<file path="config.mk">
export PLATFORM = ihp-sg13g2
export DESIGN_NAME = pipelined_subtractor
export DESIGN_NICKNAME = d
export VERILOG_FILES = /design/src/rtl/pipelined_subtractor.sv
export SDC_FILE = /design/constraint.sdc
export NUM_CORES = 1
export LEC_CHECK = 0
export BUFFER_PORTS_ARGS = -buffer_cell sg13g2_buf_2
export CAP_MARGIN = 0
export CORE_ASPECT_RATIO = 1.1
export CORE_MARGIN = 22
export CORE_UTILIZATION = 35
export CTS_CLUSTER_SIZE = 4
export DETAILED_ROUTE_END_ITERATION = 10
export GPL_ROUTABILITY_DRIVEN = 0
export HOLD_SLACK_MARGIN = 0.05
export PLACE_DENSITY = 0.53
export SETUP_SLACK_MARGIN = 0.5
export SLEW_MARGIN = 5
export SYNTH_ARGS = -nofsm -noshare
export SYNTH_HDL_FRONTEND = slang
export SYNTH_SLANG_ARGS = --single-unit
</file>
<file path="constraint.sdc">
create_clock -name clk -period 1.23 [get_ports clk]
set_input_delay 0.246 -clock clk [delete_from_list [all_inputs] [get_ports clk]]
set_output_delay 0.246 -clock clk [all_outputs]
set_load 0.05 [all_outputs]
</file>
<file path="src/rtl/pipelined_subtractor.sv">
// Chunked, pipelined unsigned subtractor: a - b - bin over SIZE bits, one CHUNK slice per stage,
// valid/ready handshake with global stall. Define SUBTRACTOR_OVERFLOW_EN for a registered signed-overflow flag.
module pipelined_subtractor #(
  parameter int SIZE   = 16,
  parameter int STAGES = 4
) (
  input  logic            clk,
  input  logic            rst_n,
  input  logic            in_valid,
  output logic            in_ready,
  input  logic [SIZE-1:0] a,
  input  logic [SIZE-1:0] b,
  input  logic            bin,
  output logic            out_valid,
  input  logic            out_ready,
  output logic [SIZE-1:0] d,
  output logic            bout,
  output logic            ovf
);

  localparam int CHUNK = SIZE / STAGES;

  logic stall;
  logic advance;

  assign stall    = out_valid & ~out_ready;
  assign in_ready = ~stall;
  assign advance  = ~stall;

  for (genvar k = 0; k < STAGES; k++) begin : gStage
    // Stage k sees the not-yet-consumed upper slices of a/b and the finished lower slices of d.
    localparam int IN_W  = SIZE - k * CHUNK;
    localparam int OUT_W = (k + 1) * CHUNK;

    logic [IN_W-1:0]  aIn;
    logic [IN_W-1:0]  bIn;
    logic             borrowIn;
    logic             validIn;
    logic [CHUNK:0]   diff;
    logic [OUT_W-1:0] dSkew_d;
    logic [OUT_W-1:0] dSkew_q;
    logic             borrow_d;
    logic             borrow_q;
    logic             valid_q;

    if (k == 0) begin : gFirst
      assign aIn      = a;
      assign bIn      = b;
      assign borrowIn = bin;
      assign validIn  = in_valid;
      assign dSkew_d  = diff[CHUNK-1:0];
    end else begin : gNext
      assign aIn      = gStage[k-1].gSkew.aSkew_q;
      assign bIn      = gStage[k-1].gSkew.bSkew_q;
      assign borrowIn = gStage[k-1].borrow_q;
      assign validIn  = gStage[k-1].valid_q;
      assign dSkew_d  = {diff[CHUNK-1:0], gStage[k-1].dSkew_q};
    end

    // The extra top bit of the widened difference is set exactly when the slice borrows.
    assign diff     = {1'b0, aIn[CHUNK-1:0]} - {1'b0, bIn[CHUNK-1:0]} - {{CHUNK{1'b0}}, borrowIn};
    assign borrow_d = diff[CHUNK];

    always_ff @(posedge clk or negedge rst_n) begin
      if (!rst_n) begin
        valid_q  <= 1'b0;
        borrow_q <= 1'b0;
        dSkew_q  <= '0;
      end else if (advance) begin
        valid_q <= validIn;
        if (validIn) begin
          borrow_q <= borrow_d;
          dSkew_q  <= dSkew_d;
        end
      end
    end

    if (k < STAGES - 1) begin : gSkew
      logic [IN_W-CHUNK-1:0] aSkew_q;
      logic [IN_W-CHUNK-1:0] bSkew_q;

      always_ff @(posedge clk or negedge rst_n) begin
        if (!rst_n) begin
          aSkew_q <= '0;
          bSkew_q <= '0;
        end else if (advance && validIn) begin
          aSkew_q <= aIn[IN_W-1:CHUNK];
          bSkew_q <= bIn[IN_W-1:CHUNK];
        end
      end
    end
  end

  assign out_valid = gStage[STAGES-1].valid_q;
  assign d         = gStage[STAGES-1].dSkew_q;
  assign bout      = gStage[STAGES-1].borrow_q;

`ifdef SUBTRACTOR_OVERFLOW_EN
  // The last slice still carries the operand sign bits, so overflow is resolved there.
  logic ovf_d;
  logic ovf_q;

  assign ovf_d = (gStage[STAGES-1].aIn[CHUNK-1] != gStage[STAGES-1].bIn[CHUNK-1]) &&
                 (gStage[STAGES-1].diff[CHUNK-1] != gStage[STAGES-1].aIn[CHUNK-1]);

  always_ff @(posedge clk or negedge rst_n) begin
    if (!rst_n) begin
      ovf_q <= 1'b0;
    end else if (advance && gStage[STAGES-1].validIn) begin
      ovf_q <= ovf_d;
    end
  end

  assign ovf = ovf_q;
`else
  assign ovf = 1'b0;
`endif

endmodule

</file>
; ---- Word-level counts from Yosys, hierarchy flattened
; Index checks and enable logic that the tools add are counted.
[op_classes]
n_bitwise = 3
reduce_logical = 7
n_addsub = 8
[ops]
columns = op, count
row1 = $sub 4x4->5, 4
row2 = $sub 5x1->5, 4
row3 = $reduce_and 2->1, 4
row4 = $logic_and 1x1->1, 3
row5 = $not 1->1, 2
row6 = $and 1x1->1, 1
[totals]
inputBits = 37
output_inout_bits = 20
reg_bits = 96
word_cells = 36

; ---- Depth between registers and ports, before layout
; Gate-level depths: netlist of the first run.
[depth]
depth_word = 4
ltp_mapped = 8
ltp_nobuf = 6

; ---- Worst setup path after synthesis of the first run
; OpenSTA, ideal clock, no wires.
[synth_path]
path_kind = register to register
start = register gStage[3].valid_q (netlist: out_valid)
end = register gStage[1].dSkew_q[7]
t_arrival_ns = 1.020
path_slack_ns = 0.089
setup_time_ns = 0.122
period_less_slack_ns = 1.141
path_buffers = 1
path_stages_with_launch = 8
path_cell_list = dfrbpq_1 nor2b_2 inv_2 buf_8 and2_1 a221oi_1 a21o_1 o21ai_1
[synth_between]
elab_chain_cells = 3
[synth_rtl]
columns = element, line
row1 = "start, declared", 44  ; logic valid_q;
row2 = "start signal, assigned", 70  ; valid_q <= validIn;
row3 = $and 1x1->1, 26  ; assign stall = out_valid & ~out_ready;
row4 = $not 1->1 (no source line), -
row5 = via in_ready, 10  ; output logic in_ready,
row6 = $reduce_and 2->1 (no source line), -
row7 = "end signal, assigned", 73  ; dSkew_q <= dSkew_d;
row8 = "end, declared", 41  ; logic [OUT_W-1:0] dSkew_q;
; The timed path passes the listed nets, and every way through them passes these cells.
; A chain may end at the register's enable or synchronous reset.

; ---- Worst setup path after layout of the first run
[layout_path]
start = register gStage[3].valid_q (netlist: out_valid)
end = output in_ready
[layout_between]
elab_chain_cells = 2
[layout_rtl]
columns = element, line
row1 = $and 1x1->1, 26
row2 = $not 1->1 (no source line), -
row3 = "end, declared", 10
; No other way between the ends.

==> results.md, run 1 <==
- The leakage power of the design is 810 nW.
- The floorplan step set the die height to 202 µm.
- The number of synthesized register bits is 96.
- The final design area excluding fillers is 0.0108 mm².
- For this run, design rule violations remaining after detail routing come to 0.
- The share of total power dissipated in combinational logic is 0.330.
- The number of pins exceeding their max-slew limit in the final report was 0.
- The count of unique library cells instantiated by Yosys is 31.
- The area growth from synthesis to layout is 36.7%.
- The cell count after placement is 436.
- For this run, the number of Yosys warnings is 1.
- The pre-CTS setup slack is 76.0 ps.
- The root cell of the clock tree is sg13g2_buf_8.
- The switching share of power is 0.240.
- The Metal3 wire length is 5930 µm.
- The slew at the pin with the worst max-slew slack is 235 ps.
- The net count of the finished layout is 549.
- The checks that failed: max-fanout violations.
- The final routed wirelength across all metal layers is 13,500 µm.
- The placed instances occupy a cell area of 0.00857 mm².
- Clock tree synthesis inserted a total of 17 buffers.
- The mean routed wirelength per cell is 25.6 µm.
- The multi-input combinational cells in the finished layout cover a total of 0.00298 mm².
- Setup slack closes at 146 ps.
- Clock-pin slew was measured on the worst setup and hold paths at 30 ps.
- The class of the tightest hold or removal check is in -> reg.
- For this configuration, the core starts out at a cell density of 0.357.
- The clock tree synthesis step divided the H-tree into 4 levels.
- For this run the aggregate overflow at the end of global routing stands at 0.
- The post-route setup TNS is 0 ps.
- The clock arrives with 2.58 ps of skew.
- Dividing the synthesized area by the synthesized cell count gives 22.2 µm².
- The area enclosed by the die boundary is 0.0378 mm².
- Entering global routing, the biggest net connects 17 pins.
- The max-fanout violation count came to 1.
- The critical path capture point type is a primary output.
- The floorplan step defined a core boundary enclosing 0.0222 mm².
- The worst slack on hold paths is 128 ps.
- The number of antenna violations at the first check in global routing came to 0.
- The core utilization of the finished layout is 0.488.
- The critical path startpoint category is a flop.
- The synthesized netlist occupies a cell area of 0.00791 mm².
- Measured against its own limit, the worst slew margin works out to 0.906.
- The via count is 2,949.
- The register area is 0.00474 mm².
- The number of placement rows is 41.
- Derived from the worst setup path, the maximum achievable clock frequency is 923 MHz.
- STA puts the critical path data arrival time at 840 ps.
- Data on the critical path is required at its endpoint by 980 ps.
- The net switching power figure is 3.51 mW.
- Hold repair after CTS inserted 0 buffers.
- TritonCTS built the clock tree.
- The number of antenna-violating nets in the routed design is 0.
- The share of total power dissipated in sequential elements is 0.463.
- The critical setup path kind is reg -> out.
- The number of filler cells placed in the layout is 1,238.
- The share of total power dissipated in the clock network is 0.207.
- The clock insertion delay at the later pin of the skew report is 300 ps.
- The share of the yosys chip area belonging to registers is 0.595.
- The count of inserted antenna diode cells is 0.
- The worst path in the final design needs a cycle of 1080 ps, including I/O delays and setup.
- The floorplan step set the die width to 187 µm.
- Synthesis handed over a netlist of 357 instances.
- Pin placement for this block handled 57 I/O pins.
- The clock drives 96 sinks.
- The clock passes through at most 2 buffers.
- The via density per instance is 5.62.
- The first TritonRoute pass finished after 4 iterations.
- The total half-perimeter wirelength after legalization and detailed placement is 9750 µm.
- In the global route stage, overall resource usage came out at 0.0496.
- The hold violation total from the final report is 0.
- The completed layout was analyzed and its total power is 14.6 mW.
- The filler-free cell count of the finished design is 525.
- The flow ran to the end, but the final reports show violations.
- The first-pass GRT wire length is 21,400 µm.
- Along the worst path, the maximum fanout reaches 3.
- The number of port buffers is 55.
- The well-tap cell count is 0.
- Of the cells placed in the final design, the portion with a size suffix greater than 1 is 0.322.
- The number of global-route vias before repair was 3,321.
- The worst-case vdd ir drop is 18.2 mV.
- The iteration-0 DRC count of the detailed router is 106.
- The design internal power is 11.1 mW.
- The number of endpoints failing setup at the final stage is 0.
- The post-route clock period utilization is 0.881.
- For this design the ratio of total power to cell area is 1350 mW/mm².
- The total of max-cap violations is 0.
- The detailed-routed wire length on Metal4 is 73 µm.
- After detailed routing, the wire length on Metal2 is 7450 µm.
- Setup repair after global routing could not meet its margin everywhere.
- The number of nets handed over by synthesis was 394.
-- cell usage in the layout (no fill, tap or decap), types with 3 or more instances in the layout --
| cell type | instances |
|---|---|
| sg13g2_mux2_1 | 73 |
| sg13g2_buf_16 | 22 |
| sg13g2_a21o_1 | 3 |
| sg13g2_buf_2 | 48 |
| sg13g2_nand3_1 | 5 |
| sg13g2_nor2b_1 | 9 |
| sg13g2_inv_1 | 16 |
| sg13g2_nand2_2 | 18 |
| sg13g2_buf_1 | 66 |
| sg13g2_xnor2_1 | 14 |
| sg13g2_nand2b_1 | 16 |
| sg13g2_dfrbpq_1 | 73 |
| sg13g2_a21oi_1 | 10 |
| sg13g2_nand2_1 | 14 |
| sg13g2_nor2_1 | 3 |
| sg13g2_buf_8 | 44 |
| sg13g2_a221oi_1 | 8 |
| sg13g2_dfrbpq_2 | 23 |
| sg13g2_o21ai_1 | 26 |
| sg13g2_xor2_1 | 8 |
-- final timing paths --
path	from	end	slack [ps]	depth (start not counted)
setup / recovery	out_valid$_DFFE_PN0N_	in_ready	150	4
min in group asynchronous	rst_n	gStage[1].gSkew.aSkew_q[5]$_DFFE_PN0P_	220	1
hold reg to reg	gStage[1].dSkew_q[7]$_DFFE_PN0P_	gStage[1].dSkew_q[7]$_DFFE_PN0P_	290	2
setup reg to reg	out_valid$_DFFE_PN0N_	gStage[1].dSkew_q[7]$_DFFE_PN0P_	150	8
hold / removal	b[6]	gStage[0].gSkew.bSkew_q[2]$_DFFE_PN0P_	130	3
max in group asynchronous	rst_n	gStage[2].dSkew_q[4]$_DFFE_PN0P_	620	3
-- registers in the layout (all words and copies together), names as in the netlist --
signal and count:
bout 1, d 16, gStage.borrow_q 3, gStage.dSkew_q 24, gStage.gSkew.aSkew_q 24, gStage.gSkew.bSkew_q 24
gStage.valid_q 3, out_valid 1
-- layout make-up --
class	count	share of cell area
tie cells	1	0.000671
multi-input cells	229	0.276
flip-flops and latches	96	0.439
inverters	17	0.00906
clock buffers	32	0.0794
repair buffers	150	0.196
-- synth_stat cells --
cell type        number  area share
sg13g2_or2_1          2      0.0023
sg13g2_buf_4          4      0.0073
sg13g2_a21o_1         3      0.0048
sg13g2_a221oi_1       8       0.015
sg13g2_nor3_1         4      0.0046
sg13g2_buf_1          1     0.00092
sg13g2_nor2_1         5      0.0046
sg13g2_xnor2_1       14       0.026
sg13g2_and2_1         4      0.0046
sg13g2_nand2_1       32       0.029
sg13g2_o21ai_1       26       0.030
sg13g2_nand3_1        5      0.0057
sg13g2_nor4_1         1      0.0014
sg13g2_buf_8          6       0.018
sg13g2_nor2b_2        1      0.0016
sg13g2_buf_2          3      0.0034
sg13g2_a21oi_1       12       0.014
sg13g2_nand4_1        1      0.0014
sg13g2_xor2_1         8       0.015
sg13g2_dfrbpq_1      96        0.59
sg13g2_or4_1          1      0.0018
sg13g2_or3_1          1      0.0016
sg13g2_tielo          1     0.00092
sg13g2_mux2_1        73        0.17
sg13g2_a22oi_1        1      0.0014
sg13g2_inv_2          1     0.00092
sg13g2_inv_1         16       0.011
sg13g2_nand2b_1      16       0.018
sg13g2_or2_2          1      0.0014
sg13g2_nand3b_1       1      0.0016
sg13g2_nor2b_1        9       0.010
-- metal layers --
layer,track usage,part of all wire,vias to the layer above
Metal2,0.123,0.55,1303
Metal1,-,-,1630
Metal4,0,0.0054,0
Metal3,0.0801,0.44,16
Metal5,0,0,-
-- cell families (layout without fill, tap and decap cells) --
logic type / count (synthesis) / count (layout) / share of synthesized area
AO/OA/AOI/OAI: 50 / 50 / 0.0645
XOR/XNOR: 22 / 22 / 0.0404
multiplexers: 73 / 73 / 0.167
buffers and inverters: 31 / 199 / 0.0415
other: 1 / 1 / 0.000918
AND/OR/NAND/NOR: 84 / 84 / 0.0906
flip-flops: 96 / 96 / 0.595
-- worst max-delay path, stage by stage (launching register included) --
cell and delay (ps):
sg13g2_dfrbpq_2 180, sg13g2_nor2b_2 140, sg13g2_inv_4 60, sg13g2_buf_8 80, sg13g2_buf_16 80
-- power groups by stage --
stage / registers (mW) / clock network (mW) / logic, mW
after floorplan: 6.97 / 0 / 2.45
after global placement: 6.70 / 0 / 3.41
after detailed placement: 6.72 / 0 / 3.44
after CTS: 6.80 / 3.09 / 4.46
after global routing: 6.92 / 3.20 / 5.22
final: 6.77 / 3.03 / 4.84
-- timing repair --
action                                  CTS  global route
gates resized for setup                 109            38
setup buffers                            42            15
pin swaps                                13            17
endpoints found under the setup margin  113           115
No activity file was read; power rests on OpenSTA's default activity.
==> run 2: changes to the inputs <==
Settings changed: GPL_TIMING_DRIVEN set to 0.
==> run 2 against run 1 <==
  * The run still ends with max-fanout violations unresolved
  * Power grew 6.3%
  * Cell count grew 0.57%
  * Via count grew 2.9%
  * Final area grew 6.4%
==> results.md, run 2 (same netlist as run 1, synthesis figures left out) <==
- The boundary pin count is 57 (unchanged).
- The critical path is of the reg -> out type.
- The iteration-0 DRC count of the detailed router is 108 (+1.9%).
- The maximum buffer depth of the clock tree is 2 (unchanged).
- The endpoint required time on the critical path is 980 ps (about the same).
- The total clock buffers created by CTS was 17 (unchanged).
- The well-tap cell count is 0 (unchanged).
- Broken down by cell family, the worst path's largest delay share belongs to buffers and inverters.
- The detailed-router iteration count before antenna repair is 4 (unchanged).
- The largest net degree at the start of global routing is 17 (unchanged).
- The critical path data arrival time is 940 ps (+100 ps).
- The maximum fanout along the worst path came to 5 (+2).
- The number of port buffers came to 55 (unchanged).
- The number of global-route vias before repair is 3,270 (-1.5%).
- The top cell types in the final layout, fill and taps aside, are sg13g2_dfrbpq_1, sg13g2_mux2_1, sg13g2_buf_1.
- The critical path capture point type is a primary output.
- The first-pass GRT wire length is 22,700 µm (+5.8%).
- The total DRC errors in the routed layout was 0 (unchanged).
- The number of instances on the worst hold path is 3 (unchanged).
- The total of max-cap violations is 0 (unchanged).
- The Metal3 capacity usage during global routing is 0.0897 (+0.00964).
- The number of endpoints failing setup at the final stage is 0 (unchanged).
- The setup slack of the critical path after layout is 40.4 ps (-106 ps).
- The terminating pin of the worst hold path is gStage[0].gSkew.bSkew_q[2]$_DFFE_PN0P_.
- In this run the worst setup path begins at out_valid$_DFFE_PN0N_.
- The area enclosed by the die boundary is 0.0378 mm² (unchanged).
- The filler-free cell count of the finished design is 528 (+0.57%).
- The net total in the final layout was 552 (+0.55%).
- The capture instance of the worst register-to-register path is d[15]$_DFFE_PN0P_.
- The final reports fail on max-fanout violations.
- The number of placement rows was 41 (unchanged).
- The clock sink total is 96 (unchanged).
- The placeable core region is 0.0222 mm² (unchanged).
- The worst-path cell with the longest stage delay is sg13g2_dfrbpq_2.
- The total half-perimeter wirelength after legalization and detailed placement is 10,800 µm (+11%).
- The slack of the worst reg-to-reg path is 40 ps (-110 ps).
- The via density per instance came to 5.75 (+2.3%).
- In this run the worst hold path is classified as in -> reg.
- The final worst clock skew is 3.38 ps (+0.799 ps).
- The cell count after placement came to 440 (+0.92%).
- The final routed wirelength across all metal layers is 15,200 µm (+13%).
- The library cell used most frequently in the layout, excluding fill and tap cells, is sg13g2_dfrbpq_1.
- The critical path goes through nor2b_2, inv_2, buf_8, buf_16, buf_16.
- The mean routed wirelength per cell came to 28.9 µm (+13%).
- The clock insertion delay at the later pin of the skew report is 300 ps (about the same).
- Setup repair after global routing could not meet its margin everywhere.
- The most numerous cell type found on the critical path is sg13g2_buf_16.
- The number of cell instances on the worst register-to-register path was 11 (+3).
- The number of antenna-violating nets in the routed design is 0 (unchanged).
- The layer carrying the most global-route usage is Metal2.
- The worst slew margin relative to its limit is 0.904 (-0.00227).
- The max-fanout violation count was 1 (unchanged).
- The leakage power of the design is 786 nW (-2.9%).
- The root cell of the clock tree is sg13g2_buf_8.
- The number of antenna violations at the first check in global routing is 0 (unchanged).
- The post-route clock period utilization is 0.967 (+0.0859).
- The worst hold path startpoint is b[6].
- The largest registers in the layout are gStage.dSkew_q: 24 flops, gStage.gSkew.aSkew_q: 24 flops, gStage.gSkew.bSkew_q: 24 flops.
- The highest cell delay on the worst timing path came to 190 ps (about the same).
- The post-route setup TNS is 0 ps (unchanged).
- The maximum clock frequency came to 841 MHz (-8.9%).
- The hold violation total from the final report came to 0 (unchanged).
- The register clock-pin slew on the reported worst setup and hold paths came to 30 ps (about the same).
- The via count came to 3,035 (+2.9%).
- The effective utilization at floorplan is 0.357 (unchanged).
- The number of filler cells placed in the layout is 1,195 (-3.5%).
- The Metal2 routing resource usage after global routing is 0.132 (+0.00878).
- The height of the chip is 202 µm (unchanged).
- The global-route total usage across every layer came to 0.0542 (+0.00465).
- The worst-case vdd ir drop is 10.2 mV (-44%).
- The critical path startpoint category is a flop.
- The number of H-tree levels is 4 (unchanged).
- The total congestion overflow is 0 (unchanged).
- The flow ran to the end, but the final reports show violations.
- The final critical delay including setup and external delays is 1190 ps (+106 ps).
- The number of pins exceeding their max-slew limit in the final report was 0 (unchanged).
- The fraction of layout cells with a size suffix above 1 was 0.324 (+0.00196).
- The startpoint identified for the worst register-to-register timing path is out_valid$_DFFE_PN0N_.
- The Metal4 usage came to 0 (unchanged).
- The count of buffer and inverter cells on the critical path came to 4 (+1).
- The core utilization of the finished layout is 0.519 (+0.0312).
- Compared with the post-synthesis result, the final layout area differs by 45.4%.
- The slew at the pin with the worst max-slew slack is 241 ps (+5.70 ps).
- The chip width came to 187 µm (unchanged).
- The power density relative to cell area was 1350 mW/mm² (-0.13%).
- The clock tree from TritonCTS is built.
- The pre-CTS setup slack came to -686 ps (-762 ps).
- The count of inserted antenna diode cells is 0 (unchanged).
run 2: layout make-up:
type / count / area (µm²) / area share
inverter: 17 / 94.3 / 0.00820
clock buffer: 32 / 858 / 0.0746
tie: 1 / 7.26 / 0.000631
sequential: 96 / 4740 / 0.412
timing repair buffer: 139 / 2410 / 0.209
buffer: 14 / 445 / 0.0386
multi-input combinational: 229 / 2950 / 0.257
run 2: power by group:
part | internal (mW) | total [mW] | switching (mW)
clock | 2.08 | 3.05 | 0.962
combinational | 3.61 | 5.75 | 2.14
sequential | 6.14 | 6.77 | 0.622
run 2: repair_timing:
item	4_1_cts	5_1_grt
pin swaps	11	9
resized for setup	137	37
hold buffers	0	0
setup buffers	36	20
setup endpoints to repair	131	115
run 2: worst max path at each step:
stage / depth (start not counted) / to
floorplan: 7 / gStage[2].gSkew.bSkew_q[0]$_DFFE_PN0P_
global placement: 1 / d[6]$_DFFE_PN0P_
detailed placement: 11 / gStage[2].dSkew_q[4]$_DFFE_PN0P_
CTS: 5 / in_ready
global route: 11 / d[15]$_DFFE_PN0P_
finish: 5 / in_ready
run 2: layer usage:
| metal | wire length [µm] | vias up |
|---|---|---|
| Metal4 | 253 | 0 |
| Metal5 | 0 | - |
| Metal1 | - | 1643 |
| Metal3 | 6690 | 42 |
| Metal2 | 8300 | 1350 |
run 2: worst register-to-register path, stage by stage, from the launching register on:
cell and delay [ps]:
sg13g2_dfrbpq_2 190, sg13g2_nor2b_2 160, sg13g2_buf_1 90, sg13g2_buf_1 70, sg13g2_buf_1 80, sg13g2_buf_1 70
sg13g2_buf_2 80, sg13g2_buf_8 70, sg13g2_nor3_2 30, sg13g2_o21ai_1 40, sg13g2_mux2_1 110, sg13g2_nand3_1 70
run 2: through the flow:
step	area, µm²	total power, mW	hold slack (ps)
after global routing	11500	16.2	103
final	11500	15.6	115
after floorplan	8040	9.42	262
after detailed placement	8740	10.4	277
after CTS	10900	15.0	99.3
after global placement	8530	10.3	275
==> run 3: changes to the inputs <==
Settings changed: ABC_AREA set to 1, CELL_PAD_IN_SITES_DETAIL_PLACEMENT set to 1, CELL_PAD_IN_SITES_GLOBAL_PLACEMENT set to 1, PLACE_DENSITY 0.53 to 0.62.
==> run 3 against run 2 <==
  * The run still ends with max-fanout violations unresolved
  * Clock power hardly changed
  * Sequential power shrank 2%
  * Final area rose by 4.3%
  * Hold slack gained 4.6 ps
  * Fmax grew 11%
  * Critical endpoint is now gStage[1].dSkew_q[2]$_DFFE_PN0P_
  * Highest routed layer unchanged
==> results.md, run 3 <==
- The via count is 3,246 (+7.0%).
- The chip width was 186 µm (-0.54%).
- The placeable core region came to 0.0220 mm² (-0.67%).
- The endpoint required time on the critical path is 1410 ps (+430 ps).
- The worst reg2reg path startpoint is out_valid$_DFFE_PN0N_.
- The first-pass GRT wire length came to 24,000 µm (+5.5%).
- The number of filler cells placed in the layout is 1,324 (+11%).
- sg13g2_dfrbpq_1 takes more of the synthesized area than any other cell.
- The critical path data arrival time is 1250 ps (+310 ps).
- Yosys attributes the largest share of cell area to sg13g2_dfrbpq_1, sg13g2_mux2_1, sg13g2_a21oi_1, sg13g2_nor2_1, sg13g2_nand2_1.
- The via density per instance came to 5.43 (-5.6%).
- The mean routed wirelength per cell is 27.0 µm (-6.5%).
- TritonCTS built the clock tree.
- The count of yosys warnings during synthesis was 1 (unchanged).
- The terminating pin of the worst hold path is gStage[0].gSkew.aSkew_q[0]$_DFFE_PN0P_.
- The critical path is of the reg -> reg type.
- The total clock buffers created by CTS is 17 (unchanged).
- The number of instances on the worst hold path is 3 (unchanged).
- The net total in the final layout is 622 (+13%).
- The worst-case vdd ir drop is 17.7 mV (+74%).
- The slew at the pin with the worst max-slew slack is 172 ps (-69.7 ps).
- The register clock-pin slew on the reported worst setup and hold paths came to 30 ps (about the same).
- The slack of the worst reg-to-reg path is 160 ps (+120 ps).
- The total half-perimeter wirelength after legalization and detailed placement came to 10,900 µm (+1.3%).
- The maximum clock frequency came to 937 MHz (+11%).
- The cell area after placement was 0.00870 mm² (-0.39%).
- The iteration-0 DRC count of the detailed router is 116 (+7.4%).
- The total congestion overflow is 0 (unchanged).
- The summed instance area of the synthesized netlist is 0.00780 mm² (-1.4%).
- The final worst clock skew is 6.95 ps (+3.57 ps).
- Setup repair after global routing could not meet its margin everywhere.
- The maximum fanout along the worst path is 4 (-1).
- The total of max-cap violations is 0 (unchanged).
- The hold violation total from the final report is 0 (unchanged).
- The detailed-router iteration count before antenna repair is 4 (unchanged).
- The global-route total usage across every layer was 0.0583 (+0.00413).
- The final design area excluding fillers is 0.0120 mm² (+4.3%).
- The checks that failed: max-fanout violations.
- The post-route clock period utilization is 0.868 (-0.0993).
- The boundary pin count is 57 (unchanged).
- The area enclosed by the die boundary is 0.0374 mm² (-1.1%).
- The critical path startpoint category is a flop.
- The worst hold path startpoint is a[4].
- The number of endpoints failing setup at the final stage is 0 (unchanged).
- The cell count after placement was 499 (+13%).
- The core utilization of the finished layout came to 0.545 (+0.0262).
- The share of the yosys chip area belonging to registers is 0.603 (+0.00844).
- The count of unique library cells instantiated by Yosys came to 24 (-23%).
- The power density relative to cell area is 1320 mW/mm² (-2.4%).
- The commonest cells after synthesis are sg13g2_dfrbpq_1, sg13g2_nor2_1, sg13g2_nand2_1.
- The clock insertion delay at the later pin of the skew report came to 300 ps (about the same).
- The maximum buffer depth of the clock tree came to 2 (unchanged).
- The effective utilization at floorplan is 0.354 (-0.00262).
- The number of H-tree levels is 4 (unchanged).
- The count of hold buffers inserted by post-cts repair was 0 (unchanged).
- The largest registers in the layout are gStage.dSkew_q: 24 flops, gStage.gSkew.aSkew_q: 24 flops, gStage.gSkew.bSkew_q: 24 flops.
- The total nets after synthesis came to 449 (+14%).
- The overall power was 15.8 mW (+1.8%).
- The count of inserted antenna diode cells is 0 (unchanged).
- From synthesis to final layout, the design area changed by 53.9%.
- The most numerous cell in the Yosys netlist is sg13g2_dfrbpq_1.
- The top cell types in the final layout, fill and taps aside, are sg13g2_dfrbpq_1, sg13g2_buf_1, sg13g2_buf_2.
- The tree is rooted in a sg13g2_buf_8.
- The total DRC errors in the routed layout is 0 (unchanged).
- The number of antenna-violating nets in the routed design is 0 (unchanged).
- The fraction of layout cells with a size suffix above 1 was 0.463 (+0.139).
- The most common cell after layout, fill and taps aside is sg13g2_dfrbpq_1.
- The largest net degree at the start of global routing is 17 (unchanged).
- The well-tap cell count is 0 (unchanged).
- The critical path capture point type is a flop.
- The clock sink total is 96 (unchanged).
- The share of Yosys cell area claimed by the top area cell type was 0.603 (+0.00844).
- The number of cell instances on the worst register-to-register path is 8 (-3).
- The number of pins exceeding their max-slew limit in the final report is 0 (unchanged).
- The number of placement rows is 41 (unchanged).
- The capture instance of the worst register-to-register path is gStage[1].dSkew_q[2]$_DFFE_PN0P_.
- The number of port buffers is 55 (unchanged).
- The post-route setup TNS is 0 ps (unchanged).
- The number of instances in the synthesized netlist is 412 (+15%).
- The run finished, with violations left.
- The leakage power of the design came to 708 nW (-9.9%).
- The height of the chip came to 201 µm (-0.55%).
- The final critical delay including setup and external delays is 1070 ps (-122 ps).
- The number of antenna violations at the first check in global routing is 0 (unchanged).
- The path class of the tightest hold or removal check is in -> reg.
- The number of global-route vias before repair was 3,602 (+10%).
- The predominant post-synthesis flop cell is sg13g2_dfrbpq_1.
- The number of synthesized register bits is 96 (unchanged).
- The worst slew margin relative to its limit is 0.932 (+0.0278).
- The per-instance average area after synthesis is 18.9 µm² (-15%).
- The max-fanout violation count is 1 (unchanged).
- The final routed wirelength across all metal layers came to 16,100 µm (+5.9%).
- The filler-free cell count of the finished design is 598 (+13%).
-- run 3: power by group --
group          switching (mW)  internal [mW]
combinational            2.65           3.53
sequential              0.550           6.06
clock                   0.966           2.08
total                    4.16           11.7
-- run 3: final cells by class --
type	count	area [µm²]	area share
Clock buffer	32	858	0.0715
Sequential cell	96	4740	0.395
Multi-Input combinational cell	253	2870	0.239
Inverter	46	323	0.0269
Timing Repair Buffer	154	2640	0.220
Buffer	16	557	0.0464
Tie cell	1	7.26	0.000605
-- run 3: worst max-delay path by stage --
| stage | slack, ps | cells past startpoint | start | end |
|---|---|---|---|---|
| global route | 100 | 9 | out_valid$_DFFE_PN0N_ | gStage[1].gSkew.aSkew_q[3]$_DFFE_PN0P_ |
| CTS | 190 | 4 | out_valid$_DFFE_PN0N_ | in_ready |
| global placement | -460 | 1 | rst_n | d[3]$_DFFE_PN0P_ |
| detailed placement | -380 | 8 | out_ready | gStage[1].dSkew_q[5]$_DFFE_PN0P_ |
| floorplan | 270 | 7 | out_valid$_DFFE_PN0N_ | gStage[0].gSkew.aSkew_q[0]$_DFFE_PN0P_ |
| finish | 160 | 8 | out_valid$_DFFE_PN0N_ | gStage[1].dSkew_q[2]$_DFFE_PN0P_ |
-- run 3: logic make-up (layout without fill, tap and decap cells) --
family | count (synthesis) | after routing | share of synthesized area
simple gates | 136 | 136 | 0.141
flops | 96 | 96 | 0.603
compound gates | 75 | 75 | 0.0933
buf+inv | 62 | 248 | 0.0705
mux | 27 | 27 | 0.0628
xor+xnor | 15 | 15 | 0.0279
other cells | 1 | 1 | 0.000931
-- run 3: routing by layer --
metal / share of wire / track usage / wire length, µm
Metal2: 0.58 / 0.149 / 9420
Metal3: 0.41 / 0.0908 / 6650
Metal4: 0.0048 / 0 / 77
Metal5: 0 / 0 / 0
-- run 3: metrics by stage --
stage	hold WS, ps	setup WS (ps)
3_3_place_gp	281	-463
5_1_grt	98.6	103
3_5_place_dp	289	-383
2_1_floorplan	266	268
6_report	119	162
4_1_cts	102	186
-- run 3: what timing repair did --
| item | in CTS | in global routing |
|---|---|---|
| pin swaps | 13 | 11 |
| gates cloned | 0 | 0 |
| setup buffers | 46 | 21 |
| resized for setup | 187 | 66 |
| endpoints found under the setup margin | 191 | 131 |
-- run 3: critical path, cell delays in order, from the launching register on --
cell and delay [ps]:
sg13g2_dfrbpq_2 180, sg13g2_nor2b_2 80, sg13g2_buf_8 90, sg13g2_buf_8 70
sg13g2_nor2_2 110, sg13g2_buf_8 120, sg13g2_buf_16 70, sg13g2_buf_8 70
sg13g2_mux2_1 150
